The PDK used here is IHP SG13G2 with a modified .lib file: the timing, capacitance and power values were changed, while the .lef, .gds and wire RC files are unchanged. All results below are for the modified .lib, and differ from what the original PDK gives.

<file path="config.mk">
export PLATFORM = ihp-sg13g2
export DESIGN_NAME = ex_madd_flat
export DESIGN_NICKNAME = d
export VERILOG_FILES = /design/src/rtl/ex_madd_if.sv /design/src/rtl/ex_madd.sv /design/src/flat_wrapper.sv
export SDC_FILE = /design/constraint.sdc
export NUM_CORES = 2
export LEC_CHECK = 0
export BUFFER_PORTS_ARGS = -buffer_cell sg13g2_buf_1
export CAP_MARGIN = 20
export CELL_PAD_IN_SITES_DETAIL_PLACEMENT = 2
export CELL_PAD_IN_SITES_GLOBAL_PLACEMENT = 2
export CORE_MARGIN = 20
export CORE_UTILIZATION = 30
export CTS_CLUSTER_SIZE = 4
export DETAILED_ROUTE_END_ITERATION = 8
export LIB_FILES = /design/modified/sg13g2_stdcell_typ_1p20V_25C.lib
export PLACE_DENSITY_LB_ADDON = 0.1
export SLEW_MARGIN = 20
export SYNTH_ARGS = -nofsm -noshare
export SYNTH_HDL_FRONTEND = slang
export SYNTH_SLANG_ARGS = --single-unit
</file>
<file path="constraint.sdc">
create_clock -name clk -period 6.8 [get_ports clk]
set_input_delay 0.34 -clock clk [delete_from_list [all_inputs] [get_ports clk]]
set_output_delay 0.34 -clock clk [all_outputs]
set_load 0.005 [all_outputs]
</file>
<file path="src/rtl/ex_madd_if.sv">
// Bus between the EX-stage multiply-accumulate unit and the pipeline around it:
// stall/flush control from ctrl, the instruction operands, forwarded HI/LO, and
// the stall request plus HI/LO write-back toward EX/MEM.
interface ex_madd_if;
  logic [5:0]  stall;
  logic        flush;
  logic        start;
  logic [1:0]  op;
  logic [31:0] opa;
  logic [31:0] opb;
  logic [31:0] hi_in;
  logic [31:0] lo_in;
  logic        stallreq;
  logic        whilo;
  logic [31:0] hi_out;
  logic [31:0] lo_out;

  // Pipeline / ctrl side
  modport master (
    output stall, flush, start, op, opa, opb, hi_in, lo_in,
    input  stallreq, whilo, hi_out, lo_out
  );

  // Multiply-accumulate unit side
  modport slave (
    input  stall, flush, start, op, opa, opb, hi_in, lo_in,
    output stallreq, whilo, hi_out, lo_out
  );
endinterface

</file>
<file path="src/rtl/ex_madd.sv">
// Multi-cycle MADD/MADDU/MSUB/MSUBU unit for the EX stage.
// IDLE captures the operands, MUL forms the 64-bit product, ACC combines it with
// the forwarded HI/LO, DONE presents the result until EX/MEM takes it.
module ex_madd (
  input  logic       clk,
  input  logic       reset,
  ex_madd_if.slave   bus
);

  typedef enum logic [1:0] {
    IDLE = 2'd0,
    MUL  = 2'd1,
    ACC  = 2'd2,
    DONE = 2'd3
  } state_t;

  state_t      state_q;
  logic [31:0] opa_q;
  logic [31:0] opb_q;
  logic [1:0]  op_q;
  logic [63:0] prod_q;
  logic [63:0] res_q;

  logic [63:0] ext_a;
  logic [63:0] ext_b;
  logic [63:0] acc_in;
  logic [63:0] prod_d;
  logic [63:0] res_d;

  // Only bit 4 (EX/MEM hold) matters here; the rest of the vector is unused.
  logic unused_stall;
  assign unused_stall = ^{bus.stall[5], bus.stall[3:0]};

  // Product and accumulate datapath. Operands are extended to 64 bits according
  // to signedness, so a truncated 64x64 multiply gives the exact 64-bit product
  // for both signed and unsigned forms.
  always_comb begin
    ext_a  = op_q[0] ? {{32{opa_q[31]}}, opa_q} : {32'd0, opa_q};
    ext_b  = op_q[0] ? {{32{opb_q[31]}}, opb_q} : {32'd0, opb_q};
    prod_d = ext_a * ext_b;
    acc_in = {bus.hi_in, bus.lo_in};
    res_d  = op_q[1] ? (acc_in - prod_q) : (acc_in + prod_q);
  end

  // Sequencer: flush abandons work from any state and beats both start and the
  // EX/MEM hold; start is only looked at in IDLE.
  always_ff @(posedge clk or posedge reset) begin
    if (reset) begin
      state_q <= IDLE;
      opa_q   <= 32'd0;
      opb_q   <= 32'd0;
      op_q    <= 2'd0;
      prod_q  <= 64'd0;
      res_q   <= 64'd0;
    end else if (bus.flush) begin
      state_q <= IDLE;
    end else begin
      case (state_q)
        IDLE: begin
          if (bus.start) begin
            opa_q   <= bus.opa;
            opb_q   <= bus.opb;
            op_q    <= bus.op;
            state_q <= MUL;
          end
        end
        MUL: begin
          prod_q  <= prod_d;
          state_q <= ACC;
        end
        ACC: begin
          res_q   <= res_d;
          state_q <= DONE;
        end
        DONE: begin
          if (!bus.stall[4]) begin
            state_q <= IDLE;
          end
        end
        default: state_q <= IDLE;
      endcase
    end
  end

  // Hold the front of the pipeline from the cycle start is seen until the
  // result is ready; a flush cancels the request in the same cycle.
  assign bus.stallreq = ~bus.flush &
                        (((state_q == IDLE) & bus.start) |
                         (state_q == MUL) | (state_q == ACC));

  // HI/LO write strobe for as long as the result is being offered.
  assign bus.whilo  = ~bus.flush & (state_q == DONE);
  assign bus.hi_out = res_q[63:32];
  assign bus.lo_out = res_q[31:0];

endmodule

</file>
<file path="src/flat_wrapper.sv">
// flat-port wrapper written by rule: the top's interface ports become plain ports
module ex_madd_flat 
  (clk, reset, bus_stall, bus_flush, bus_start, bus_op, bus_opa, bus_opb, bus_hi_in, bus_lo_in, bus_stallreq, bus_whilo, bus_hi_out, bus_lo_out);
  ex_madd_if bus_i ();
  input  logic clk;
  input  logic reset;
  input wire logic [$bits(bus_i.stall)-1:0] bus_stall;
  input wire logic [$bits(bus_i.flush)-1:0] bus_flush;
  input wire logic [$bits(bus_i.start)-1:0] bus_start;
  input wire logic [$bits(bus_i.op)-1:0] bus_op;
  input wire logic [$bits(bus_i.opa)-1:0] bus_opa;
  input wire logic [$bits(bus_i.opb)-1:0] bus_opb;
  input wire logic [$bits(bus_i.hi_in)-1:0] bus_hi_in;
  input wire logic [$bits(bus_i.lo_in)-1:0] bus_lo_in;
  output wire logic [$bits(bus_i.stallreq)-1:0] bus_stallreq;
  output wire logic [$bits(bus_i.whilo)-1:0] bus_whilo;
  output wire logic [$bits(bus_i.hi_out)-1:0] bus_hi_out;
  output wire logic [$bits(bus_i.lo_out)-1:0] bus_lo_out;
  assign bus_i.stall = bus_stall;
  assign bus_i.flush = bus_flush;
  assign bus_i.start = bus_start;
  assign bus_i.op = bus_op;
  assign bus_i.opa = bus_opa;
  assign bus_i.opb = bus_opb;
  assign bus_i.hi_in = bus_hi_in;
  assign bus_i.lo_in = bus_lo_in;
  assign bus_stallreq = bus_i.stallreq;
  assign bus_whilo = bus_i.whilo;
  assign bus_hi_out = bus_i.hi_out;
  assign bus_lo_out = bus_i.lo_out;
  ex_madd u_core (.clk(clk), .reset(reset), .bus(bus_i));
endmodule
</file>
<file path="ihp-sg13g2_excerpts/config.mk">
# Excerpt of ihp-sg13g2/config.mk
# The design's config.mk overrides what is set with ?=.
export DONT_USE_CELLS += \
sg13g2_lgcp_1 \
sg13g2_sighold \
sg13g2_slgcp_1 \
sg13g2_dfrbp_2
export IO_PLACER_V ?= Metal2
export IO_PLACER_H ?= Metal3
export MIN_ROUTING_LAYER    ?= Metal2
export MAX_ROUTING_LAYER    ?= Metal5
</file>
<file path="ihp-sg13g2_excerpts/tech.lef">
# Excerpt of ihp-sg13g2/lef/sg13g2_tech.lef
LAYER Metal1
  TYPE ROUTING ;
  DIRECTION HORIZONTAL ;
  PITCH 0.42 ;
  WIDTH 0.16 ;
END Metal1
LAYER Metal2
  TYPE ROUTING ;
  DIRECTION VERTICAL ;
  PITCH 0.48 ;
  WIDTH 0.20 ;
END Metal2
LAYER Metal3
  TYPE ROUTING ;
  DIRECTION HORIZONTAL ;
  PITCH 0.42 ;
  WIDTH 0.20 ;
END Metal3
LAYER Metal4
  TYPE ROUTING ;
  DIRECTION VERTICAL ;
  PITCH 0.48 ;
  WIDTH 0.20 ;
END Metal4
LAYER Metal5
  TYPE ROUTING ;
  DIRECTION HORIZONTAL ;
  PITCH 0.42 ;
  WIDTH 0.20 ;
END Metal5
# Excerpt of ihp-sg13g2/lef/sg13g2_stdcell.lef
SITE CoreSite
  CLASS CORE ;
  SIZE 0.48 BY 3.78 ;
END CoreSite
</file>
<file path="ihp-sg13g2_excerpts/setRC.tcl">
# Excerpt of ihp-sg13g2/setRC.tcl
# kohm/um and pF/um, for estimates until the routed wires are extracted.
set_layer_rc -layer Metal2 -resistance 2.53519E-03 -capacitance 1.69121E-04
set_layer_rc -layer Metal3 -resistance 1.54329E-03 -capacitance 1.82832E-04
set_layer_rc -layer Metal4 -resistance 6.31424E-04 -capacitance 1.66454E-04
set_layer_rc -layer Metal5 -resistance 6.84051E-04 -capacitance 8.57431E-05
set_wire_rc -signal -resistance 2.07259E-03 -capacitance 1.73072E-04
set_wire_rc -clock -resistance 2.48603E-03 -capacitance 1.44812E-04
</file>
<file path="ihp-sg13g2_excerpts/modified/cells.lib">
/* modified .lib (not the original values) */
/* An excerpt, not the whole library; the values are the modified ones that the flow read. Cells:
   for some kinds of gate, the type with the most instances after synthesis. It also covers part of
   the worst setup path after layout. Delay tables are given for some arcs of that path, cut to the
   rows and columns near its slews and loads. Where several tables fit an arc's edges, the slowest
   sets its delay; tables that set no delay on this path are left out. Further tables are examples,
   with their first few index points only. Other cells, attributes and tables are omitted. */
/* /design/modified/sg13g2_stdcell_typ_1p20V_25C.lib (modified) */
library (sg13g2_stdcell_typ_1p20V_25C) {
  delay_model : table_lookup;
  capacitive_load_unit (1,pf);
  leakage_power_unit : "1pW";
  time_unit : "1ns";
  voltage_unit : "1V";
  nom_voltage : 1.2;
  power_lut_template (POWER_7x7ds1) {
    variable_1 : input_transition_time;
    variable_2 : total_output_net_capacitance;
  }
  lu_table_template (TIMING_DELAY_7x7ds1) {
    variable_1 : input_net_transition;
    variable_2 : total_output_net_capacitance;
  }
  cell (sg13g2_a21oi_1) {
    area : 9.072;
    cell_leakage_power : 72.1205;
    pin (Y) {
      direction : "output";
      function : "!((A1*A2)+B1)";
      max_capacitance : 0.3;
    }
    pin (A1) {
      direction : "input";
      capacitance : 0.002381;
      rise_capacitance : 0.00235888;
      fall_capacitance : 0.00240312;
    }
    pin (A2) {
      direction : "input";
      capacitance : 0.0024091;
      rise_capacitance : 0.0024457;
      fall_capacitance : 0.0023725;
    }
    pin (B1) {
      direction : "input";
      capacitance : 0.00227385;
      rise_capacitance : 0.00232955;
      fall_capacitance : 0.00221815;
    }
  }
  cell (sg13g2_a221oi_1) {
    area : 14.5152;
    pin (Y) {
      direction : "output";
      function : "!((A1*A2)+(B1*B2)+C1)";
      max_capacitance : 0.3;
      timing () {
        related_pin : "A2";
        timing_sense : negative_unate;
        timing_type : combinational;
        when : "(A1 * B1 * !B2 * !C1)";
        cell_rise (TIMING_DELAY_7x7ds1) {
          index_1 ("0.0186, 0.0966, 0.174");
          index_2 ("0.001, 0.0234, 0.039");
          values ( \
            "0.0996416, 0.267354, 0.382628", \
            "0.125066, 0.293835, 0.409282", \
            "0.142338, 0.313506, 0.429138" \
          );
        }
      }
    }
    pin (A1) {
      direction : "input";
      capacitance : 0.00234357;
      rise_capacitance : 0.00232359;
      fall_capacitance : 0.00236356;
    }
    pin (A2) {
      direction : "input";
      capacitance : 0.00237195;
      rise_capacitance : 0.0024101;
      fall_capacitance : 0.00233381;
    }
    pin (B1) {
      direction : "input";
      capacitance : 0.00231038;
      rise_capacitance : 0.00230381;
      fall_capacitance : 0.00231695;
    }
    pin (B2) {
      direction : "input";
      capacitance : 0.00238627;
      rise_capacitance : 0.00243735;
      fall_capacitance : 0.00233519;
    }
    pin (C1) {
      direction : "input";
      capacitance : 0.00225616;
      rise_capacitance : 0.00231736;
      fall_capacitance : 0.00219496;
    }
  }
  cell (sg13g2_and2_1) {
    area : 9.072;
    cell_leakage_power : 74.3094;
    pin (X) {
      direction : "output";
      function : "(A*B)";
      max_capacitance : 0.3;
      timing () {
        related_pin : "A";
        timing_sense : positive_unate;
        timing_type : combinational;
        cell_rise (TIMING_DELAY_7x7ds1) {
          index_1 ("0.0186, 0.0966");
          index_2 ("0.001, 0.0234");
          values ( \
            "0.0696124, 0.141836", \
            "0.103412, 0.176657" \
          );
        }
      }
    }
    pin (A) {
      direction : "input";
      capacitance : 0.00183064;
      rise_capacitance : 0.00183195;
      fall_capacitance : 0.00182933;
    }
    pin (B) {
      direction : "input";
      capacitance : 0.00182601;
      rise_capacitance : 0.00186444;
      fall_capacitance : 0.00178757;
    }
  }
  cell (sg13g2_buf_1) {
    area : 7.2576;
    cell_leakage_power : 80.5314;
    pin (X) {
      direction : "output";
      function : "A";
      max_capacitance : 0.3;
    }
    pin (A) {
      direction : "input";
      capacitance : 0.00185598;
      rise_capacitance : 0.00188004;
      fall_capacitance : 0.00183192;
    }
  }
  cell (sg13g2_buf_2) {
    area : 9.072;
    pin (X) {
      direction : "output";
      function : "A";
      max_capacitance : 0.6;
      timing () {
        related_pin : "A";
        timing_sense : positive_unate;
        timing_type : combinational;
        cell_fall (TIMING_DELAY_7x7ds1) {
          index_1 ("0.0186, 0.0966, 0.174");
          index_2 ("0.001, 0.0468");
          values ( \
            "0.0610477, 0.122568", \
            "0.0973287, 0.160149", \
            "0.121182, 0.185907" \
          );
        }
      }
    }
    pin (A) {
      direction : "input";
      capacitance : 0.00214779;
      rise_capacitance : 0.00218366;
      fall_capacitance : 0.00211193;
    }
  }
  cell (sg13g2_dfrbpq_1) {
    area : 48.9888;
    cell_leakage_power : 270.573;
    pin (Q) {
      direction : "output";
      function : "IQ";
      max_capacitance : 0.3;
    }
    pin (CLK) {
      direction : "input";
      capacitance : 0.00249271;
      rise_capacitance : 0.00267242;
      fall_capacitance : 0.00228306;
    }
    pin (D) {
      direction : "input";
      capacitance : 0.00127766;
      rise_capacitance : 0.00126858;
      fall_capacitance : 0.00128675;
    }
    pin (RESET_B) {
      direction : "input";
      capacitance : 0.00457799;
      rise_capacitance : 0.00458693;
      fall_capacitance : 0.00457054;
    }
    ff (IQ,IQN) {
      clear : "RESET_B'";
      clocked_on : "CLK";
      next_state : "D";
    }
  }
  cell (sg13g2_dfrbpq_2) {
    area : 50.8032;
    pin (Q) {
      direction : "output";
      function : "IQ";
      max_capacitance : 0.6;
      timing () {
        related_pin : "CLK";
        timing_sense : non_unate;
        timing_type : rising_edge;
        cell_rise (TIMING_DELAY_7x7ds1) {
          index_1 ("0.0186, 0.0966");
          index_2 ("0.078, 0.1296, 0.216");
          values ( \
            "0.27432, 0.34378, 0.459905", \
            "0.310702, 0.380253, 0.496377" \
          );
        }
      }
    }
    pin (CLK) {
      direction : "input";
      capacitance : 0.00250115;
      rise_capacitance : 0.00268116;
      fall_capacitance : 0.00229114;
    }
    pin (D) {
      direction : "input";
      capacitance : 0.00128095;
      rise_capacitance : 0.001272;
      fall_capacitance : 0.00128992;
    }
    pin (RESET_B) {
      direction : "input";
      capacitance : 0.00461765;
      rise_capacitance : 0.00462697;
      fall_capacitance : 0.00460988;
    }
    ff (IQ,IQN) {
      clear : "RESET_B'";
      clocked_on : "CLK";
      next_state : "D";
    }
  }
  cell (sg13g2_inv_1) {
    area : 5.4432;
    cell_leakage_power : 54.8128;
    pin (Y) {
      direction : "output";
      function : "!(A)";
      max_capacitance : 0.3;
      timing () {
        related_pin : "A";
        timing_sense : negative_unate;
        timing_type : combinational;
        cell_rise (TIMING_DELAY_7x7ds1) {
          index_1 ("0.0186, 0.0966, 0.174");
          index_2 ("0.001, 0.0234, 0.039");
          values ( \
            "0.0240607, 0.0993294, 0.14992", \
            "0.0466051, 0.149033, 0.20164", \
            "0.0578674, 0.188405, 0.247147" \
          );
        }
      }
    }
    pin (A) {
      direction : "input";
      capacitance : 0.00235131;
      rise_capacitance : 0.00239374;
      fall_capacitance : 0.00230888;
    }
  }
  cell (sg13g2_mux2_1) {
    area : 18.144;
    cell_leakage_power : 201.998;
    pin (X) {
      direction : "output";
      function : "(!S*A0)+(S*A1)";
      max_capacitance : 0.3;
      timing () {
        related_pin : "A0";
        timing_sense : positive_unate;
        timing_type : combinational;
        cell_rise (TIMING_DELAY_7x7ds1) {
          index_1 ("0.0186, 0.0966");
          index_2 ("0.001, 0.0234, 0.039");
          values ( \
            "0.116644, 0.220909, 0.286447", \
            "0.169077, 0.273834, 0.339514" \
          );
        }
      }
    }
    pin (A0) {
      direction : "input";
      capacitance : 0.00250249;
      rise_capacitance : 0.00254071;
      fall_capacitance : 0.00246427;
    }
    pin (A1) {
      direction : "input";
      capacitance : 0.00259615;
      rise_capacitance : 0.00263421;
      fall_capacitance : 0.00255809;
    }
    pin (S) {
      direction : "input";
      capacitance : 0.00454528;
      rise_capacitance : 0.00458693;
      fall_capacitance : 0.00450363;
    }
  }
  cell (sg13g2_nand2_1) {
    area : 7.2576;
    cell_leakage_power : 48.7474;
    pin (Y) {
      direction : "output";
      function : "!(A*B)";
      max_capacitance : 0.3;
      internal_power () {
        related_pin : "B";
        rise_power (POWER_7x7ds1) {
          index_1 ("0.0186, 0.0966, 0.174");
          index_2 ("0.001, 0.0234");
          values ( \
            "0.00322249, 0.00346623", \
            "0.00297048, 0.00324134", \
            "0.00316267, 0.00313947" \
          );
        }
      }
    }
    pin (A) {
      direction : "input";
      capacitance : 0.00207787;
      rise_capacitance : 0.0021079;
      fall_capacitance : 0.00204784;
    }
    pin (B) {
      direction : "input";
      capacitance : 0.00214425;
      rise_capacitance : 0.00222914;
      fall_capacitance : 0.00205934;
    }
  }
  cell (sg13g2_nand4_1) {
    area : 10.8864;
    pin (Y) {
      direction : "output";
      function : "!(A*B*C*D)";
      max_capacitance : 0.3;
      timing () {
        related_pin : "B";
        timing_sense : negative_unate;
        timing_type : combinational;
        cell_fall (TIMING_DELAY_7x7ds1) {
          index_1 ("0.0186, 0.0966, 0.174");
          index_2 ("0.001, 0.0234, 0.039");
          values ( \
            "0.0968636, 0.338909, 0.505284", \
            "0.132062, 0.382466, 0.549656", \
            "0.157129, 0.423769, 0.592189" \
          );
        }
      }
    }
    pin (A) {
      direction : "input";
      capacitance : 0.00206714;
      rise_capacitance : 0.00208978;
      fall_capacitance : 0.0020445;
    }
    pin (B) {
      direction : "input";
      capacitance : 0.00216744;
      rise_capacitance : 0.00223703;
      fall_capacitance : 0.00209786;
    }
    pin (C) {
      direction : "input";
      capacitance : 0.00218093;
      rise_capacitance : 0.00225966;
      fall_capacitance : 0.0021022;
    }
    pin (D) {
      direction : "input";
      capacitance : 0.00215952;
      rise_capacitance : 0.00224731;
      fall_capacitance : 0.00207174;
    }
  }
  cell (sg13g2_nor2_1) {
    area : 7.2576;
    cell_leakage_power : 74.6312;
    pin (Y) {
      direction : "output";
      function : "!(A+B)";
      max_capacitance : 0.3;
    }
    pin (A) {
      direction : "input";
      capacitance : 0.00252376;
      rise_capacitance : 0.00250011;
      fall_capacitance : 0.00254742;
    }
    pin (B) {
      direction : "input";
      capacitance : 0.00242282;
      rise_capacitance : 0.002484;
      fall_capacitance : 0.00236163;
    }
  }
  cell (sg13g2_nor4_2) {
    area : 21.7728;
    pin (Y) {
      direction : "output";
      function : "!(A+B+C+D)";
      max_capacitance : 0.6;
      timing () {
        related_pin : "B";
        timing_sense : negative_unate;
        timing_type : combinational;
        cell_fall (TIMING_DELAY_7x7ds1) {
          index_1 ("0.174, 0.3294");
          index_2 ("0.001, 0.0468, 0.078");
          values ( \
            "0.0847418, 0.179415, 0.22513", \
            "0.112391, 0.239997, 0.297161" \
          );
        }
      }
    }
    pin (A) {
      direction : "input";
      capacitance : 0.00477987;
      rise_capacitance : 0.00472465;
      fall_capacitance : 0.00483508;
    }
    pin (B) {
      direction : "input";
      capacitance : 0.00474524;
      rise_capacitance : 0.00473084;
      fall_capacitance : 0.00475963;
    }
    pin (C) {
      direction : "input";
      capacitance : 0.00470781;
      rise_capacitance : 0.00473112;
      fall_capacitance : 0.0046845;
    }
    pin (D) {
      direction : "input";
      capacitance : 0.0045932;
      rise_capacitance : 0.0047465;
      fall_capacitance : 0.00443989;
    }
  }
  cell (sg13g2_o21ai_1) {
    area : 9.072;
    cell_leakage_power : 124.107;
    pin (Y) {
      direction : "output";
      function : "!((A1+A2)*B1)";
      max_capacitance : 0.3;
      timing () {
        related_pin : "A2";
        timing_sense : negative_unate;
        timing_type : combinational;
        cell_rise (TIMING_DELAY_7x7ds1) {
          index_1 ("0.0186, 0.0966, 0.174");
          index_2 ("0.001, 0.0234, 0.039");
          values ( \
            "0.0502961, 0.186073, 0.278413", \
            "0.0755918, 0.216713, 0.309356", \
            "0.0933461, 0.246644, 0.339663" \
          );
        }
      }
      internal_power () {
        related_pin : "B1";
        rise_power (POWER_7x7ds1) {
          index_1 ("0.0186, 0.0966, 0.174");
          index_2 ("0.001, 0.0234");
          values ( \
            "0.00229577, 0.00299195", \
            "0.00208786, 0.002672", \
            "0.00228886, 0.0024759" \
          );
        }
      }
    }
    pin (A1) {
      direction : "input";
      capacitance : 0.00232637;
      rise_capacitance : 0.00239028;
      fall_capacitance : 0.00226245;
    }
    pin (A2) {
      direction : "input";
      capacitance : 0.00230501;
      rise_capacitance : 0.002434;
      fall_capacitance : 0.00217603;
    }
    pin (B1) {
      direction : "input";
      capacitance : 0.00221464;
      rise_capacitance : 0.00227674;
      fall_capacitance : 0.00215255;
    }
  }
  cell (sg13g2_or2_1) {
    area : 9.072;
    cell_leakage_power : 81.5754;
    pin (X) {
      direction : "output";
      function : "(A+B)";
      max_capacitance : 0.3;
      timing () {
        related_pin : "A";
        timing_sense : positive_unate;
        timing_type : combinational;
        cell_rise (TIMING_DELAY_7x7ds1) {
          index_1 ("0.0186, 0.0966");
          index_2 ("0.001, 0.0234, 0.039");
          values ( \
            "0.05073, 0.110107, 0.149197", \
            "0.0841774, 0.144025, 0.183163" \
          );
        }
      }
    }
    pin (A) {
      direction : "input";
      capacitance : 0.00227125;
      rise_capacitance : 0.00226256;
      fall_capacitance : 0.00227993;
    }
    pin (B) {
      direction : "input";
      capacitance : 0.00211335;
      rise_capacitance : 0.00216104;
      fall_capacitance : 0.00206565;
    }
  }
  cell (sg13g2_xnor2_1) {
    area : 14.5152;
    cell_leakage_power : 202.558;
    pin (Y) {
      direction : "output";
      function : "!(A^B)";
      max_capacitance : 0.3;
      internal_power () {
        related_pin : "B";
        rise_power (POWER_7x7ds1) {
          index_1 ("0.0186, 0.0966, 0.174");
          index_2 ("0.001, 0.0234");
          values ( \
            "0.0108183, 0.0107734", \
            "0.0103598, 0.0105742", \
            "0.0103673, 0.0105931" \
          );
        }
      }
    }
    pin (A) {
      direction : "input";
      capacitance : 0.00460987;
      rise_capacitance : 0.00463708;
      fall_capacitance : 0.00458265;
    }
    pin (B) {
      direction : "input";
      capacitance : 0.00417241;
      rise_capacitance : 0.00418988;
      fall_capacitance : 0.00415495;
    }
  }
  cell (sg13g2_xor2_1) {
    area : 14.5152;
    pin (X) {
      direction : "output";
      function : "(A^B)";
      max_capacitance : 0.3;
      timing () {
        related_pin : "B";
        timing_sense : positive_unate;
        timing_type : combinational;
        when : "!A";
        cell_rise (TIMING_DELAY_7x7ds1) {
          index_1 ("0.0186, 0.0966, 0.174");
          index_2 ("0.001, 0.0234");
          values ( \
            "0.0696187, 0.189113", \
            "0.0987437, 0.220257", \
            "0.118545, 0.24013" \
          );
        }
      }
    }
    pin (A) {
      direction : "input";
      capacitance : 0.00471112;
      rise_capacitance : 0.00476719;
      fall_capacitance : 0.00465504;
    }
    pin (B) {
      direction : "input";
      capacitance : 0.0042112;
      rise_capacitance : 0.00427775;
      fall_capacitance : 0.00414465;
    }
  }
}
</file>
Results with the modified .lib:
; After elaboration in Yosys (flattened, before gate mapping)
; Cells that the tools add are included.
[classes]
n_addsub = 2
multipliers = 1
eq_ne = 5
n_mux = 7
bitwise_logic = 6
n_reduce_logical = 5
[ops]
columns = cell, n
row1 = 64-bit two-way mux, 3
row2 = 64-bit adder, 1
row3 = 64-bit by 64-bit multiplier with 64-bit output, 1
row4 = 64-bit subtractor, 1
row5 = 2-bit case mux with 4 select lines, 1
row6 = 2-bit two-way mux, 3
row7 = 3-bit inequality test (second input constant), 2
row8 = 2-bit AND reduction, 3
row9 = 2-bit == test (second input constant), 2
row10 = 1-bit AND, 3
row11 = 3-bit AND reduction, 1
row12 = 2-bit by 1-bit == test with 1-bit output (second input constant), 1
row13 = 2-bit zero test, 1
row14 = 1-bit OR, 2
row15 = 1-bit NOT, 1
[totals]
reg_bits = 196
in_bits = 140
output_inout_bits = 66
elab_cells = 32

; Logic depth before layout (Yosys ltp)
[logic_depth]
ltp_word = 5
ltp_mapped = 62
mapped_depth_nobuf = 42

; Least setup slack after synthesis
; OpenSTA, ideal clock, no wires.
[synth_path]
path_kind = flip-flop to flip-flop
start = register u_core.opb_q[4]
end = register u_core.prod_q[63]
setup_time_ns = 0.119
arrival_time_ns = 5.477
t_required_ns = 6.681
slack_ns = 1.204
stages_incl_launch_ff = 58
path_buffers = 16
period_less_slack_ns = 5.596
cell_sequence = dfrbpq_1 -> buf_16 -> buf_16 -> buf_16 -> buf_16 -> buf_16 -> nand4_1 -> o21ai_1 -> buf_2 -> xnor2_1 -> xnor2_1 -> xnor2_1 -> xnor2_1 -> buf_8 -> xor2_1 -> mux2_1 -> a221oi_1 -> buf_8 -> [... 22 more ...] -> a22oi_1 -> buf_2 -> o21ai_1 -> a22oi_1 -> buf_8 -> o21ai_1 -> a21o_2 -> a22oi_1 -> o21ai_1 -> buf_4 -> a221oi_1 -> a21o_1 -> o21ai_1 -> a21o_2 -> a221oi_1 -> nand3b_1 -> xnor2_1 -> o21ai_1
[synth_between]
elab_chain_cells = 2
[synth_rtl]
columns = element, line_no
row1 = from (decl), ex_madd.sv:19  ; logic [31:0] opb_q;
row2 = from (signal assigned), ex_madd.sv:62  ; opb_q <= bus.opb;
row3 = 64-bit two-way mux, ex_madd.sv:39  ; ext_b = op_q[0] ? {{32{opb_q[31]}}, opb_q} : {32'd0, opb_q};
row4 = 64-bit by 64-bit multiplier with 64-bit output, ex_madd.sv:40  ; prod_d = ext_a * ext_b;
row5 = to (signal assigned), ex_madd.sv:68  ; prod_q <= prod_d;
row6 = to (decl), ex_madd.sv:21  ; logic [63:0] prod_q;
; No other way between the ends.
; A chain may end at the register's enable or synchronous reset.

; Worst setup path after layout
[layout_path]
start = register u_core.opa_q[11]
end = register u_core.prod_q[63]
[layout_between]
elab_chain_cells = 2
[layout_rtl]
columns = element, line_no
row1 = from (decl), ex_madd.sv:18  ; logic [31:0] opa_q;
row2 = from (signal assigned), ex_madd.sv:61  ; opa_q <= bus.opa;
row3 = 64-bit two-way mux, ex_madd.sv:38  ; ext_a = op_q[0] ? {{32{opa_q[31]}}, opa_q} : {32'd0, opa_q};
row4 = 64-bit by 64-bit multiplier with 64-bit output, ex_madd.sv:40
; No other way between the ends.

; Cells and area after synthesis, for the excerpt's cell types
[synth_cells_by_type]
columns = lib_cell, n, total_area_um2
row1 = xnor2_1, 2333, 33864.0
row2 = nand2_1, 2088, 15153.9
row3 = o21ai_1, 1422, 12900.4
row4 = buf_1, 1261, 9151.8
row5 = nor2_1, 1008, 7315.7
row6 = a21oi_1, 890, 8074.1
row7 = xor2_1, 690, 10015.5
row8 = buf_2, 365, 3311.3
row9 = inv_1, 351, 1910.6
row10 = and2_1, 346, 3138.9
row11 = or2_1, 307, 2785.1
row12 = nand4_1, 209, 2275.3
row13 = dfrbpq_1, 196, 9601.8
row14 = mux2_1, 125, 2268.0
row15 = a221oi_1, 114, 1654.7
row16 = nor4_2, 9, 196.0
row17 = other types (29), 2246, 29648.5
row18 = all cells, 13960, 153265.4

; Cell delays on the worst setup path of the routed design
; With extracted wires. A load is pins plus wire; the timer also models wire resistance, so a delay can differ from the table's value at that load.
[layout_launch]
path_kind = flip-flop to flip-flop
launch_clk_at_ns = 0.2829
[layout_arcs]
columns = lib_cell, pins, edges, input_wire_delay_ns, in_slew_ns, fanout, output_load_pF, cell_delay_ns
row1 = dfrbpq_2, CLK to Q, rise to rise, 0.0000, 0.0278, 8, 0.0871, 0.2864
row2 = buf_1, A to X, rise to rise, 0.0020, 0.1769, 2, 0.0065, 0.1208
row3 = buf_2, A to X, rise to rise, 0.0000, 0.0408, 8, 0.0404, 0.1268
row4 = nand4_1, B to Y, rise to fall, 0.0002, 0.0912, 1, 0.0036, 0.1592
row5 = o21ai_1, B1 to Y, fall to rise, 0.0000, 0.1148, 1, 0.0032, 0.0542
row6 = buf_2, A to X, rise to rise, 0.0000, 0.0620, 3, 0.0197, 0.1056
row7 = xor2_1, A to X, rise to rise, 0.0004, 0.0511, 2, 0.0107, 0.1346
row8 = xor2_1, B to X, rise to rise, 0.0001, 0.1050, 2, 0.0110, 0.1549
row9 = nand3_1, C to Y, rise to fall, 0.0001, 0.1087, 2, 0.0082, 0.1786
row10 = buf_2, A to X, fall to fall, 0.0001, 0.1264, 4, 0.0155, 0.1265
row11 = a221oi_1, A2 to Y, fall to rise, 0.0003, 0.0387, 2, 0.0128, 0.1948
row12 = nor4_2, B to Y, rise to fall, 0.0002, 0.1844, 2, 0.0148, 0.1156
row13 = [... 30 more ...], n/a, n/a, n/a, n/a, n/a, n/a, n/a
row14 = o21ai_1, A1 to Y, fall to rise, 0.0001, 0.1573, 2, 0.0083, 0.1417
row15 = a21o_2, A1 to X, rise to rise, 0.0001, 0.1063, 2, 0.0065, 0.1149
row16 = a22oi_1, A2 to Y, rise to fall, 0.0000, 0.0281, 1, 0.0056, 0.0604
row17 = o21ai_1, A1 to Y, fall to rise, 0.0001, 0.0561, 2, 0.0134, 0.1449
row18 = a221oi_1, B2 to Y, rise to fall, 0.0002, 0.1399, 2, 0.0082, 0.1061
row19 = buf_1, A to X, fall to fall, 0.0001, 0.0790, 1, 0.0028, 0.0826
row20 = o21ai_1, A2 to Y, fall to rise, 0.0000, 0.0212, 2, 0.0058, 0.0802
row21 = a21o_2, A1 to X, rise to rise, 0.0000, 0.0835, 2, 0.0072, 0.1078
row22 = a221oi_1, C1 to Y, rise to fall, 0.0001, 0.0286, 1, 0.0044, 0.0308
row23 = nand3b_1, A_N to Y, fall to fall, 0.0000, 0.0833, 1, 0.0048, 0.1706
row24 = xnor2_1, B to Y, fall to fall, 0.0000, 0.0933, 1, 0.0041, 0.1075
row25 = o21ai_1, A2 to Y, fall to rise, 0.0000, 0.0476, 1, 0.0017, 0.0638
[layout_path_end]
arrival_time_ns = 6.6053
t_required_ns = 6.9696
slack_ns = 0.3642

Results with the modified .lib:
==> flow_summary.yaml <==
run_status:
  status: "complete, no violations"
global_route:
  grt_max_degree: 9
  grt_pass1_vias: 92110
  grt_usage_pct: 10.64
  grt_pass1_wl_um: 709400
  gr-total-overflow: 0
  antenna_found_initial: 5
critical_path:
  path_class: "flop to flop"
  path_buf_inv: 12
  slowest_stage: "dfrbpq_2"
  cp_slowest_stage_delay_ns: 0.29
  path_common_cell: "o21ai_1"
  setup.worst_path.start_class: "flop"
  critPathCaptureType: "flop"
  crit_family: "compound AO/OA/AOI/OAI gates"
  cp.required_ns: 6.97
  path_max_fanout: 8
  worstPathArrival_ns: 6.61
placed_design:
  dp_worst_setup_slack_ns: -0.02474
  place_congestion: 0.4656
  placement.io_buffers: 200
  dp_hpwl_um: 432900
routing:
  dr.pass1.iters: 5
  dr_wl_metal3_um: 230900
  drt_iter0_markers: 3994
  top_layer_used: "Metal5"
  wl_per_cell_um: 34.57
  drt_wl_total_um: 489400
  route.metal4.wl_um: 7604
  drt-metal2-wl_um: 250900
  drc_errors: 0
  avgViaCountPerCell: 6.220
  antenna_left: 0
  vias: 88050
sta:
  min_period_over_period_pct: 94.64
  finalWorstSetupSlack_ns: 0.3642
  timing.fmax_mhz: 155.4
  relSlewSlack_pct: 47.91
  drv_fanout: 0
  finalMaxSlewViolations: 0
  min_period_ns: 6.436
  worstMarginPinSlew_ns: 1.306
  rsz0062_at_grt: "true"
  hold_violations: 0
  finClkSkew_ns: 0.02323
  setup_viol: 0
layout:
  final_common_cell: "xnor2_1"
  syn2layout_area_growth_pct: -2.217
  fillers: 38560
  fin_nets: 14290
  drive_above_1_share_pct: 4.712
  final_cell_mix: "xnor2_1 (2,333), nand2_1 (2,066), buf_1 (1,798), o21ai_1 (1,422), nor2_1 (1,003)"
floorplan:
  die_y_um: 754.8
  rows: 188
  coreArea_sq_mm: 0.5076
  taps: 0
  die_area_sq_mm: 0.5697
  die_x_um: 754.8
  initial_core_util_pct: 30.20
  ioPinCount: 206
yosys:
  yosys_warnings: 1
  ys_ff_latch: 196
  yosysSeqAreaShare_pct: 6.265
  synthTopCellsByArea: "xnor2_1 (22%), nand2_1 (9.9%), o21ai_1 (8.4%)"
  postSynthAreaPerCell_sq_um: 10.98
  synth_cell_types: 45
  syn_inst: 13960
  syn-num-nets: 14100
  yosys.area.top_type: "xnor2_1"
  synth_flop_cell: "dfrbpq_1"
  netlist_area_sq_mm: 0.1533
  yosysTopAreaCellShare_pct: 22.09
clocking:
  cts.htree.levels: 5
  path_clk_slew_ns: 0.03
  cts_tree: "done"
  clk_path_buf_depth: 3
  cts_hold_buf: 0
  cts_buffers: 41
  cts-root-buf: "buf_16"
  cts.sinks: 196
  clock_latency_ns: 0.30
flow_run:
  drv_cap: 0
hold_path:
  hp-class: "input port to flop"
==> state kept, by name, indices dropped and copies added, names as in the netlist <==
register        flops
u_core.res_q       64
u_core.prod_q      64
u_core.opa_q       32
u_core.state_q      2
u_core.opb_q       32
u_core.op_q         2
==> cell families after synthesis <==
kind of cell              synth area share (%)
xor gates and xnor gates                 28.63
muxes                                    1.567
and+or+nand+nor                          27.62
AOI/OAI and AO/OA                        19.78
buffers and inverters                    16.14
DFF                                      6.265
==> cell type report <==
type                       count  area, sq um  area share (%)
antenna                        1        5.443        0.003632
multi-input combinational  11340       119200           79.55
sequential                   196         9663           6.448
clock inverter                12        65.32         0.04358
timing repair buffer        2211        17110           11.41
inverter                     356         1954           1.304
clock buffer                  41         1860           1.241
==> worst paths after layout <==
check	end	cells past startpoint	start	slack, ns
max	u_core.prod_q[63]$_DFFE_PP0P_	53	u_core.opa_q[11]$_DFFE_PP0P_	0.36
max in group asynchronous	u_core.opa_q[4]$_DFFE_PP0P_	7	reset	4.91
max reg2reg	u_core.prod_q[63]$_DFFE_PP0P_	53	u_core.opa_q[11]$_DFFE_PP0P_	0.36
min in group asynchronous	u_core.res_q[48]$_DFFE_PP0P_	2	reset	0.48
min reg2reg	u_core.res_q[25]$_DFFE_PP0P_	2	u_core.res_q[25]$_DFFE_PP0P_	0.27
min	u_core.state_q[0]$_DFFE_PP0P_	2	bus_flush	0.21
==> synthesized netlist by cell type, drive strengths merged (61+ instances only) <==
master  instances
a21o          328
a21oi         906
a221oi        114
a22oi         303
and2          346
and3           61
buf          2069
dfrbpq        196
inv           356
mux2          126
nand2        2126
nand2b        274
nand3         240
nand4         209
nor2         1025
nor2b         177
nor3          169
o21ai        1422
or2           309
or3            63
xnor2        2333
xor2          690
==> layer usage <==
metal,global-route usage [%],vias up
Metal3,18.45,1159
Metal1,-,45180
Metal2,24.55,41700
Metal4,0.01568,14
Metal5,0,-
==> what timing repair did <==
action / CTS / global route
setup buffers: 0 / 236
endpoints found under the setup margin: 0 / 16
resized for setup: 0 / 275
==> through the flow <==
step                instances   TNS, ns  cell area [sq um]  hold slack (ns)  utilization (%)
floorplan               13960         0             153300           0.2596                -
global placement        13870         0             145200           0.2619            28.61
detailed placement      13870  -0.04213             145200           0.2679            28.61
CTS                     13920         0             147200          0.01817            28.99
global route            14160   -0.4838             149900          0.05301            29.53
finish                  14160         0             149900           0.2115            29.53
Power is not shown: default switching activity piles up to over one toggle a cycle in this logic, so the estimate is an artifact.
